$ cat config.mk
export PLATFORM = ihp-sg13g2
export DESIGN_NAME = vend_sequencer_flat
export DESIGN_NICKNAME = d
export VERILOG_FILES = /design/src/rtl/vend_sequencer_if.sv /design/src/rtl/vend_sequencer.sv /design/src/flat_wrapper.sv
export SDC_FILE = /design/constraint.sdc
export NUM_CORES = 1
export LEC_CHECK = 0
export BUFFER_PORTS_ARGS = -buffer_cell sg13g2_buf_2
export CAP_MARGIN = 20
export CORE_UTILIZATION = 50
export CTS_CLUSTER_SIZE = 5
export DETAILED_ROUTE_END_ITERATION = 7
export PLACE_DENSITY = 0.7
export SLEW_MARGIN = 10
export SYNTH_ARGS = -nofsm -noshare
export SYNTH_HDL_FRONTEND = slang
export SYNTH_SLANG_ARGS = --single-unit
export TNS_END_PERCENT = 30
$ cat constraint.sdc
create_clock -name clk -period 1.6 [get_ports clk]
set_input_delay 0.08 -clock clk [delete_from_list [all_inputs] [get_ports clk]]
set_output_delay 0.08 -clock clk [all_outputs]
set_load 0.05 [all_outputs]
$ cat src/rtl/vend_sequencer_if.sv
// Vending sequencer bus: transaction request/result plus the motor and coin
// four-phase handshakes. master = controller side, slave = sequencer.
interface vend_sequencer_if;
    logic       start;
    logic [2:0] prod;
    logic [3:0] price;
    logic [3:0] paid;
    logic       restock;
    logic       motor_req;
    logic       motor_ack;
    logic       coin_req;
    logic       coin_ack;
    logic       busy;
    logic       done;
    logic [2:0] err;
    logic [3:0] change_left;
    logic [4:0] empty_mask;

    modport master (
        output start, prod, price, paid, restock, motor_ack, coin_ack,
        input  motor_req, coin_req, busy, done, err, change_left, empty_mask
    );

    modport slave (
        input  start, prod, price, paid, restock, motor_ack, coin_ack,
        output motor_req, coin_req, busy, done, err, change_left, empty_mask
    );
endinterface

$ cat src/rtl/vend_sequencer.sv
// Vending transaction sequencer: validates a purchase, runs the dispense motor
// handshake, then ejects change one coin per handshake, with per-product stock.
module vend_sequencer #(
    parameter int unsigned RESTOCK_QTY = 9,
    parameter int unsigned TIMEOUT     = 1000
) (
    input logic            clk,
    input logic            rst,
    vend_sequencer_if.slave bus
);
    localparam int unsigned   NPROD  = 5;
    localparam int unsigned   TW     = $clog2(TIMEOUT + 1);
    localparam logic [TW-1:0] T_LAST = TW'(TIMEOUT - 1);
    localparam logic [3:0]    QTY    = 4'(RESTOCK_QTY);

    typedef enum logic [2:0] {IDLE, CHECK, MOTOR, MOTOR_REL, CHANGE, COIN_REL, DONE} state_t;

    state_t        state;
    logic [2:0]    prod_q;
    logic [3:0]    price_q;
    logic [3:0]    paid_q;
    logic [3:0]    inv [NPROD];
    logic [TW-1:0] tcnt;
    logic [3:0]    sel_inv;
    logic [4:0]    empty;
    logic          motor_q;
    logic          coin_q;
    logic          busy_q;
    logic          done_q;
    logic [2:0]    err_q;
    logic [3:0]    chg;

    always_comb begin
        sel_inv = '0;
        empty   = '0;
        for (int unsigned i = 0; i < NPROD; i++) begin
            if (prod_q == 3'(i)) sel_inv = inv[i];
            empty[i] = (inv[i] == '0);
        end
    end

    always_ff @(posedge clk or posedge rst) begin
        if (rst) begin
            state   <= IDLE;
            prod_q  <= '0;
            price_q <= '0;
            paid_q  <= '0;
            tcnt    <= '0;
            motor_q <= 1'b0;
            coin_q  <= 1'b0;
            busy_q  <= 1'b0;
            done_q  <= 1'b0;
            err_q   <= '0;
            chg     <= '0;
            for (int unsigned i = 0; i < NPROD; i++) inv[i] <= QTY;
        end else begin
            case (state)
                IDLE: begin
                    if (bus.restock) begin
                        for (int unsigned i = 0; i < NPROD; i++) inv[i] <= QTY;
                    end
                    if (bus.start) begin
                        prod_q  <= bus.prod;
                        price_q <= bus.price;
                        paid_q  <= bus.paid;
                        err_q   <= '0;
                        busy_q  <= 1'b1;
                        tcnt    <= '0;
                        state   <= CHECK;
                    end
                end
                CHECK: begin
                    tcnt <= '0;
                    // Every rejection refunds the full payment through CHANGE.
                    if (prod_q > 3'd4 || sel_inv == '0 || paid_q < price_q) begin
                        if (prod_q > 3'd4)        err_q <= 3'd1;
                        else if (sel_inv == '0)   err_q <= 3'd2;
                        else                      err_q <= 3'd3;
                        chg    <= paid_q;
                        coin_q <= (paid_q != '0);
                        state  <= CHANGE;
                    end else begin
                        chg     <= paid_q - price_q;
                        motor_q <= 1'b1;
                        state   <= MOTOR;
                    end
                end
                MOTOR: begin
                    if (bus.motor_ack) begin
                        for (int unsigned i = 0; i < NPROD; i++) begin
                            if (prod_q == 3'(i) && inv[i] != '0) inv[i] <= inv[i] - 4'd1;
                        end
                        motor_q <= 1'b0;
                        tcnt    <= '0;
                        state   <= MOTOR_REL;
                    end else if (tcnt == T_LAST) begin
                        err_q   <= 3'd4;
                        chg     <= paid_q;
                        motor_q <= 1'b0;
                        coin_q  <= (paid_q != '0);
                        tcnt    <= '0;
                        state   <= CHANGE;
                    end else begin
                        tcnt <= tcnt + 1'b1;
                    end
                end
                MOTOR_REL: begin
                    if (!bus.motor_ack) begin
                        coin_q <= (chg != '0);
                        tcnt   <= '0;
                        state  <= CHANGE;
                    end
                end
                CHANGE: begin
                    if (chg == '0) begin
                        coin_q <= 1'b0;
                        done_q <= 1'b1;
                        state  <= DONE;
                    end else if (bus.coin_ack) begin
                        chg    <= chg - 4'd1;
                        coin_q <= 1'b0;
                        tcnt   <= '0;
                        state  <= COIN_REL;
                    end else if (tcnt == T_LAST) begin
                        err_q  <= 3'd5;
                        coin_q <= 1'b0;
                        done_q <= 1'b1;
                        tcnt   <= '0;
                        state  <= DONE;
                    end else begin
                        tcnt <= tcnt + 1'b1;
                    end
                end
                COIN_REL: begin
                    if (!bus.coin_ack) begin
                        coin_q <= (chg != '0);
                        tcnt   <= '0;
                        state  <= CHANGE;
                    end
                end
                DONE: begin
                    done_q <= 1'b0;
                    busy_q <= 1'b0;
                    tcnt   <= '0;
                    state  <= IDLE;
                end
                default: state <= IDLE;
            endcase
        end
    end

    assign bus.motor_req   = motor_q;
    assign bus.coin_req    = coin_q;
    assign bus.busy        = busy_q;
    assign bus.done        = done_q;
    assign bus.err         = err_q;
    assign bus.change_left = chg;
    assign bus.empty_mask  = empty;
endmodule

$ cat src/flat_wrapper.sv
// flat-port wrapper written by rule: the top's interface ports become plain ports
module vend_sequencer_flat 
#(
    parameter int unsigned RESTOCK_QTY = 9,
    parameter int unsigned TIMEOUT     = 1000
)
  (clk, rst, bus_start, bus_prod, bus_price, bus_paid, bus_restock, bus_motor_ack, bus_coin_ack, bus_motor_req, bus_coin_req, bus_busy, bus_done, bus_err, bus_change_left, bus_empty_mask);
  vend_sequencer_if bus_i ();
  input logic clk;
  input logic rst;
  input wire logic [$bits(bus_i.start)-1:0] bus_start;
  input wire logic [$bits(bus_i.prod)-1:0] bus_prod;
  input wire logic [$bits(bus_i.price)-1:0] bus_price;
  input wire logic [$bits(bus_i.paid)-1:0] bus_paid;
  input wire logic [$bits(bus_i.restock)-1:0] bus_restock;
  input wire logic [$bits(bus_i.motor_ack)-1:0] bus_motor_ack;
  input wire logic [$bits(bus_i.coin_ack)-1:0] bus_coin_ack;
  output wire logic [$bits(bus_i.motor_req)-1:0] bus_motor_req;
  output wire logic [$bits(bus_i.coin_req)-1:0] bus_coin_req;
  output wire logic [$bits(bus_i.busy)-1:0] bus_busy;
  output wire logic [$bits(bus_i.done)-1:0] bus_done;
  output wire logic [$bits(bus_i.err)-1:0] bus_err;
  output wire logic [$bits(bus_i.change_left)-1:0] bus_change_left;
  output wire logic [$bits(bus_i.empty_mask)-1:0] bus_empty_mask;
  assign bus_i.start = bus_start;
  assign bus_i.prod = bus_prod;
  assign bus_i.price = bus_price;
  assign bus_i.paid = bus_paid;
  assign bus_i.restock = bus_restock;
  assign bus_i.motor_ack = bus_motor_ack;
  assign bus_i.coin_ack = bus_coin_ack;
  assign bus_motor_req = bus_i.motor_req;
  assign bus_coin_req = bus_i.coin_req;
  assign bus_busy = bus_i.busy;
  assign bus_done = bus_i.done;
  assign bus_err = bus_i.err;
  assign bus_change_left = bus_i.change_left;
  assign bus_empty_mask = bus_i.empty_mask;
  vend_sequencer #(.RESTOCK_QTY(RESTOCK_QTY), .TIMEOUT(TIMEOUT)) u_core (.clk(clk), .rst(rst), .bus(bus_i));
endmodule
==> run summary, run 1 <==
Max Fanout on Critical Path: 6
num tapcells: 0
gr usage total: 0.0765
Hold Path Depth: 2
vias in the first global route: 3107
RR Endpoint: u_core.bus.err[2]
Fin. Hold Viols: 0
Starting Density: 0.518
FF-to-FF path depth: 7
Final nets: 487
Critical Path RT: 1.70 ns
chip width: 144 um
Synth Instances: 392
Die H: 144 um
CP max stage delay: 0.24 ns
Mapped Nets: 409
most frequent cells in the layout: dfrbpq_1, o21ai_1, buf_1, nor2_1, buf_2
crit path time final: 1.48 ns
Worst path most repeated cell: a221oi_1
Cell Chain, Critical Path: nor2b_2 -> a21oi_1 -> a221oi_1 -> buf_1 -> a221oi_1 -> or3_1 -> a22oi_1
sequential element share of the synthesized area: 0.453
Crit Path Category: reg -> reg
IR drop worst, VDD: 0.0131 V
slowest cell on the critical path: a221oi_1
syn_area_per_cell: 15.2 um^2
Critical Path AT: 1.58 ns
cell family with most CP delay: compound AO/OA/AOI/OAI gates
Non-Filler Instances: 469
drt wl/cell: 24.4 um
Hold EP: u_core.paid_q[0]
Layout Skew: 0.00715 ns
first-pass GRT wire length: 18500 um
RR Startpoint: u_core.inv[16]
GP Congestion: 0.517
H-tree depth: 3
yosys warns: 1
Clock Latency Late Sink: 0.23 ns
CP Capture Type: register
CP Launch Type: register
pin count of the biggest net entering global routing: 9
DRT Metal2 WL: 5730 um
max-fanout violation count: 0
Final setup viols: 0
wirelength, routed: 11400 um
share of layout cells above drive strength 1: 0.113
initial antenna violation count: 0
DRC errors left: 0
Hold-fix buffers, CTS: 0
count of cell types in the netlist: 32
core box area: 0.0115 mm^2
Vias: 3075
worst path bufs/invs: 1
Final period util: 0.923
Hold Path Class: in -> reg
run status: completed
# IOs: 33
Sinks on Clock Net: 55
clk slew on worst S/H paths: 0.05 ns
Pins Over Slew Limit: 0
Yosys reg bits: 55
Syn-to-layout area delta: 11.8%
clk buf depth: 2
Die ar.: 0.0208 mm^2
TritonCTS Buffers: 9
Max Cap Viol: 0
Antenna Nets Post-Route: 0
CTS tree: built
fillers: 652
Via density: 6.56
routed wl Metal4: 514 um
routed wl Metal3: 5160 um
clock tree root buffer cell: buf_4
row cnt: 28
cell area after synthesis: 0.00595 mm^2
antenna fix cells: 0
Rel. slew slack: 0.857
Least-Margin Pin Slew: 0.359 ns
Placed Cells: 458
setup TNS: 0 ns
grt ovf: 0
IO Port Bufs: 32
unrepaired setup endpoints after global routing: no
Initial DRC Count: 184
most common cell after layout, fill and taps aside: dfrbpq_1
pwr dens: 832 mW/mm^2
Initial DRT Pass Iterations: 4
Leakage: 328 nW
FF-to-FF setup slack: 0.12 ns
Hold Crit Start: bus_paid[0]
max frequency: 0.677 GHz
dpl hpwl: 8990 um
per-layer routing:
layer	GRT usage	share of wire	up-vias
Metal1	-	-	1582
Metal2	0.184	0.50	1396
Metal3	0.125	0.45	95
Metal4	0.00374	0.045	2
Metal5	0	0.0020	-
synth_stat cells:
master	instances	area, um^2
dfrbpq_1	55	2690
o21ai_1	46	417
nor2_1	40	290
a21oi_1	27	245
inv_1	25	136
nand2_1	23	167
mux2_1	15	272
and2_1	14	127
nand2b_1	13	118
nor2b_1	13	118
a22oi_1	12	130
nor3_1	12	109
nand3_1	11	99.8
buf_1	10	72.6
nand4_1	10	109
a21o_1	7	88.9
a221oi_1	7	102
nor4_1	7	76.2
or2_1	7	63.5
xor2_1	7	102
nand3b_1	5	63.5
buf_2	4	36.3
or3_1	4	50.8
or4_1	4	58.1
xnor2_1	4	58.1
and3_1	3	38.1
nand2_2	2	21.8
and4_1	1	14.5
buf_4	1	14.5
mux2_2	1	20.0
nor2b_2	1	12.7
nor4_2	1	21.8
flip-flops by register name (all words and copies together) (netlist names), 3 cells and up:
register	count
u_core.price_q	4
u_core.tcnt	10
u_core.prod_q	3
u_core.state	3
u_core.bus.err	3
u_core.inv	20
u_core.bus.change_left	4
u_core.paid_q	4
layout make-up:
type / count / area (um^2) / area share
Clock buffer: 9 / 131 / 0.0197
Clock inverter: 1 / 5.44 / 0.000819
Inverter: 25 / 136 / 0.0205
Multi-Input combinational cell: 297 / 3000 / 0.451
Sequential cell: 55 / 2690 / 0.405
Timing Repair Buffer: 82 / 684 / 0.103
stage by stage:
| step | setup slack [ns] | cell area (um^2) | power (mW) | utilization | hold WS (ns) |
|---|---|---|---|---|---|
| finish | 0.124 | 6650 | 5.53 | 0.579 | 0.0358 |
| global route | 0.0139 | 6650 | 5.90 | 0.579 | 0.0113 |
| CTS | 0.112 | 6630 | 5.52 | 0.578 | 0.0251 |
| detailed placement | 0.132 | 6500 | 5.01 | 0.566 | 0.275 |
| global placement | 0.146 | 6500 | 4.98 | 0.566 | 0.272 |
| floorplan | 0.119 | 5950 | 4.35 | - | 0.211 |
where the power goes:
part	switching [mW]	internal [mW]
combinational	1.37	0.961
sequential	0.283	2.41
clock	0.293	0.210
total	1.95	3.59
what timing repair did:
item / in CTS / in global routing
resized for setup: 0 / 2
setup endpoints to repair: 0 / 3
setup buffers: 0 / 1
worst register-to-register path: stages (launching register included):
cell and delay (ns):
dfrbpq_1 0.23, nor2b_2 0.14, a21oi_1 0.14, a221oi_1 0.24, buf_1 0.15, a221oi_1 0.18, or3_1 0.20, a22oi_1 0.08
worst max-delay path by stage:
stage	depth (start not counted)	to	startpoint
final	7	u_core.bus.err[2]	u_core.inv[16]
after detailed placement	6	u_core.bus.change_left[1]	u_core.prod_q[0]
after CTS	6	u_core.bus.change_left[1]	u_core.prod_q[0]
after global routing	7	u_core.bus.err[2]	u_core.inv[16]
after global placement	6	u_core.bus.change_left[1]	u_core.prod_q[2]
after floorplan	7	u_core.bus.coin_req	u_core.bus.change_left[0]
cells by family (layout without fill, tap and decap cells):
| group | Yosys count | in the layout | share of synthesized area |
|---|---|---|---|
| XOR/XNOR | 11 | 11 | 0.0268 |
| flip-flops | 55 | 55 | 0.453 |
| buffers and inverters | 40 | 117 | 0.0436 |
| AND/OR/NAND/NOR | 171 | 171 | 0.262 |
| multiplexers | 16 | 16 | 0.0491 |
| AO/OA/AOI/OAI | 99 | 99 | 0.165 |
Power figures use the tool's default switching activity.
==> run 2, diff against run 1 <==
PLACE_DENSITY = 0.81   (was 0.7)
==> run summary, run 2 (synthesis results as in run 1) <==
GP Congestion: 0.523
pwr dens: 843 mW/mm^2
max-fanout violation count: 0
Worst path most repeated cell: a221oi_1
dpl hpwl: 9080 um
TritonCTS Buffers: 9
CP max stage delay: 0.36 ns
DRC errors left: 0
num tapcells: 0
Final period util: 0.936
post-route setup slack: 0.102 ns
Design Area, Final: 0.00664 mm^2
Hold Crit Start: bus_paid[1]
Critical Path RT: 1.71 ns
Antenna Nets Post-Route: 0
Initial DRT Pass Iterations: 4
Leakage: 334 nW
Critical Path Sink: u_core.bus.err[2]
Final nets: 486
gr usage total: 0.0790
flip-flop and latch area: 0.00269 mm^2
Stages on worst setup path: 7
Post-DP Area: 0.00647 mm^2
clock tree root buffer cell: buf_4
Starting Density: 0.518
IO Port Bufs: 32
Pins Over Slew Limit: 0
Layout Skew: 0.0109 ns
setup TNS: 0 ns
Cell Chain, Critical Path: nand3b_1 -> a21oi_1 -> a221oi_1 -> buf_1 -> a221oi_1 -> or3_1 -> a22oi_1
Least-Margin Pin Slew: 0.400 ns
H-tree depth: 3
run status: completed
first-pass GRT wire length: 19300 um
CP Launch Type: register
unrepaired setup endpoints after global routing: no
worst setup path start: u_core.prod_q[1]
Sinks on Clock Net: 55
Hold Path Class: in -> reg
Max Cap Viol: 0
max reg flops: 20
row cnt: 28
share of layout cells above drive strength 1: 0.113
Final setup viols: 0
pin count of the biggest net entering global routing: 9
Max Fanout on Critical Path: 6
Vias: 3087
chip width: 144 um
Die ar.: 0.0208 mm^2
Most flops, register: u_core.inv
drt wl/cell: 25.1 um
wirelength, routed: 11800 um
Largest regs: u_core.inv (20), u_core.tcnt (10)
Rel. slew slack: 0.841
initial antenna violation count: 0
FF-to-FF path depth: 7
# IOs: 33
CTS tree: built
cell family with most CP delay: compound AO/OA/AOI/OAI gates
Clock Latency Late Sink: 0.24 ns
slowest cell on the critical path: a221oi_1
most frequent cells in the layout: dfrbpq_1, o21ai_1, buf_1, nor2_1, buf_2
RR Endpoint: u_core.bus.err[2]
Hold-fix buffers, CTS: 0
core box area: 0.0115 mm^2
Syn-to-layout area delta: 11.7%
fillers: 631
CP Capture Type: register
clk buf depth: 2
Fin. Hold Viols: 0
Multi-input gate area: 0.00301 mm^2
dpl ws: 0.0726 ns
Crit Path Category: reg -> reg
IR drop worst, VDD: 0.00825 V
Overall Power: 5.60 mW
antenna fix cells: 0
Via density: 6.60
worst path bufs/invs: 1
most common cell after layout, fill and taps aside: dfrbpq_1
grt ovf: 0
clk slew on worst S/H paths: 0.06 ns
crit path time final: 1.50 ns
max frequency: 0.668 GHz
RR Startpoint: u_core.prod_q[1]
vias in the first global route: 3172
Critical Path AT: 1.61 ns
FF-to-FF setup slack: 0.10 ns
Die H: 144 um
Initial DRC Count: 261
[run 2: how the worst min path moves through the flow]
stage	endpoint	slack (ns)	cells after the start
finish	u_core.paid_q[1]	0.03	2
CTS	u_core.paid_q[1]	0.02	2
global placement	u_core.price_q[2]	0.27	2
detailed placement	u_core.paid_q[3]	0.27	2
floorplan	u_core.paid_q[3]	0.21	1
global route	u_core.price_q[0]	0.01	2
[run 2: through the flow]
stage	hold WS, ns	util	std cells
final	0.0283	0.579	468
after CTS	0.0181	0.575	467
after detailed placement	0.273	0.563	457
after global placement	0.272	0.563	457
after global routing	0.0109	0.579	468
after floorplan	0.211	-	392
[run 2: final cells by class]
type	count	area share
multi-input cells	297	0.453
repair buffers	81	0.100
flip-flops and latches	55	0.406
clock inverters	1	0.000819
inverters	25	0.0205
clock buffers	9	0.0197
[run 2: routing by layer]
layer	vias up	GRT usage	wire [um]
Metal1	1581	-	-
Metal2	1390	0.205	6110
Metal3	116	0.119	5000
Metal4	0	0.00330	659
Metal5	-	0	0
[run 2: report_power, final]
part	total [mW]	internal, mW	switching, mW
logic	2.38	0.977	1.41
registers	2.71	2.42	0.296
clock network	0.502	0.210	0.292
total	5.60	3.60	2.00
[run 2: timing repair]
item / CTS / global route
setup buffers: 0 / 1
resized for setup: 0 / 4
setup endpoints to repair: 0 / 13
[run 2: worst reg2reg max path: stages (launching register included)]
cell	delay, ns
dfrbpq_1	0.26
nand3b_1	0.14
a21oi_1	0.14
a221oi_1	0.10
buf_1	0.14
a221oi_1	0.36
or3_1	0.19
a22oi_1	0.05
==> run 3, diff against run 2 <==
PLACE_DENSITY = 0.77   (was 0.81)
==> run summary, run 3 (synthesis results as in run 1) <==
IO Port Bufs: 32
vias in the first global route: 3062
Syn-to-layout area delta: 11.6%
H-tree depth: 3
clk buf depth: 2
Hold-fix buffers, CTS: 0
cell family with most CP delay: compound AO/OA/AOI/OAI gates
max-fanout violation count: 0
Max Fanout on Critical Path: 6
slowest cell on the critical path: a221oi_1
final core utilization: 0.578
# IOs: 33
Max Cap Viol: 0
Initial DRT Pass Iterations: 5
run status: completed
Sinks on Clock Net: 55
worst path bufs/invs: 0
drt wl/cell: 24.6 um
first-pass GRT wire length: 19000 um
CP Launch Type: register
Final setup viols: 0
dpl ws: 0.0123 ns
max frequency: 0.670 GHz
Hold Path Class: in -> reg
Final period util: 0.934
crit path time final: 1.49 ns
Non-Filler Instances: 470
dpl hpwl: 9060 um
Starting Density: 0.518
Die H: 144 um
Via density: 6.62
gr usage total: 0.0772
pwr dens: 835 mW/mm^2
GP Congestion: 0.496
num tapcells: 0
core box area: 0.0115 mm^2
Placed Cells: 458
clock tree root buffer cell: buf_4
Vias: 3110
Leakage: 329 nW
wirelength, routed: 11500 um
Worst path most repeated cell: a221oi_1
pin count of the biggest net entering global routing: 9
Critical Path RT: 1.71 ns
row cnt: 28
Final nets: 488
most frequent cells in the layout: dfrbpq_1, o21ai_1, buf_1, nor2_1, buf_2
clk slew on worst S/H paths: 0.05 ns
Overall Power: 5.54 mW
initial antenna violation count: 0
hold slack final: 0.0306 ns
chip width: 144 um
Cell Chain, Critical Path: nor2b_2 -> a21oi_1 -> a221oi_1 -> a221oi_1 -> or3_1 -> a22oi_1
post-route setup slack: 0.106 ns
CTS tree: built
Antenna Nets Post-Route: 0
DRC errors left: 0
Fin. Hold Viols: 0
Layout Skew: 0.0130 ns
CP Capture Type: register
Most flops, register: u_core.inv
grt ovf: 0
IR drop worst, VDD: 0.00893 V
antenna fix cells: 0
Pins Over Slew Limit: 0
Die ar.: 0.0208 mm^2
Initial DRC Count: 207
Clock Latency Late Sink: 0.24 ns
max reg flops: 20
TritonCTS Buffers: 9
CP max stage delay: 0.31 ns
Rel. slew slack: 0.843
share of layout cells above drive strength 1: 0.113
Critical Path AT: 1.60 ns
Largest regs: u_core.inv (20), u_core.tcnt (10)
Crit Path Category: reg -> reg
Least-Margin Pin Slew: 0.393 ns
most common cell after layout, fill and taps aside: dfrbpq_1
## run 3: per-stage QoR
step	setup TNS [ns]	area (um^2)
finish	0	6640
global route	-0.000867	6640
CTS	0	6620
detailed placement	0	6480
global placement	0	6480
floorplan	0	5950
## run 3: worst paths after layout
check,start,cells past startpoint,endpoint,slack [ns]
max,u_core.inv[16],6,u_core.bus.err[2],0.11
min,bus_price[0],2,u_core.price_q[0],0.03
max reg2reg,u_core.inv[16],6,u_core.bus.err[2],0.11
min reg2reg,u_core.bus.done,2,u_core.bus.done,0.29
max in group asynchronous,rst,4,u_core.tcnt[9],0.93
min in group asynchronous,rst,2,u_core.inv[1],0.18
## run 3: where the power goes
group | switching [mW] | internal, mW | total (mW)
clock network | 0.287 | 0.210 | 0.497
registers | 0.283 | 2.42 | 2.70
logic | 1.39 | 0.954 | 2.35
total | 1.96 | 3.58 | 5.54
## run 3: final cells by class
type | instances | area [um^2]
clock buffers | 9 | 131
clock inverters | 1 | 5.44
fillers | 648 | 4850
inverters | 25 | 136
multi-input cells | 297 | 3000
flip-flops and latches | 55 | 2690
repair buffers | 83 | 671
## run 3: repair_timing
action	CTS	global route
setup endpoints to repair	0	7
gates resized for setup	0	1
setup buffers	0	2
## run 3: layer usage
metal   wire, um  track usage  vias to the layer above  part of all wire
Metal4       438     0.000440                        4             0.038
Metal1         -            -                     1584                 -
Metal5         6            0                        -           0.00052
Metal2      6000        0.204                     1430              0.52
Metal3      5090        0.116                       92              0.44
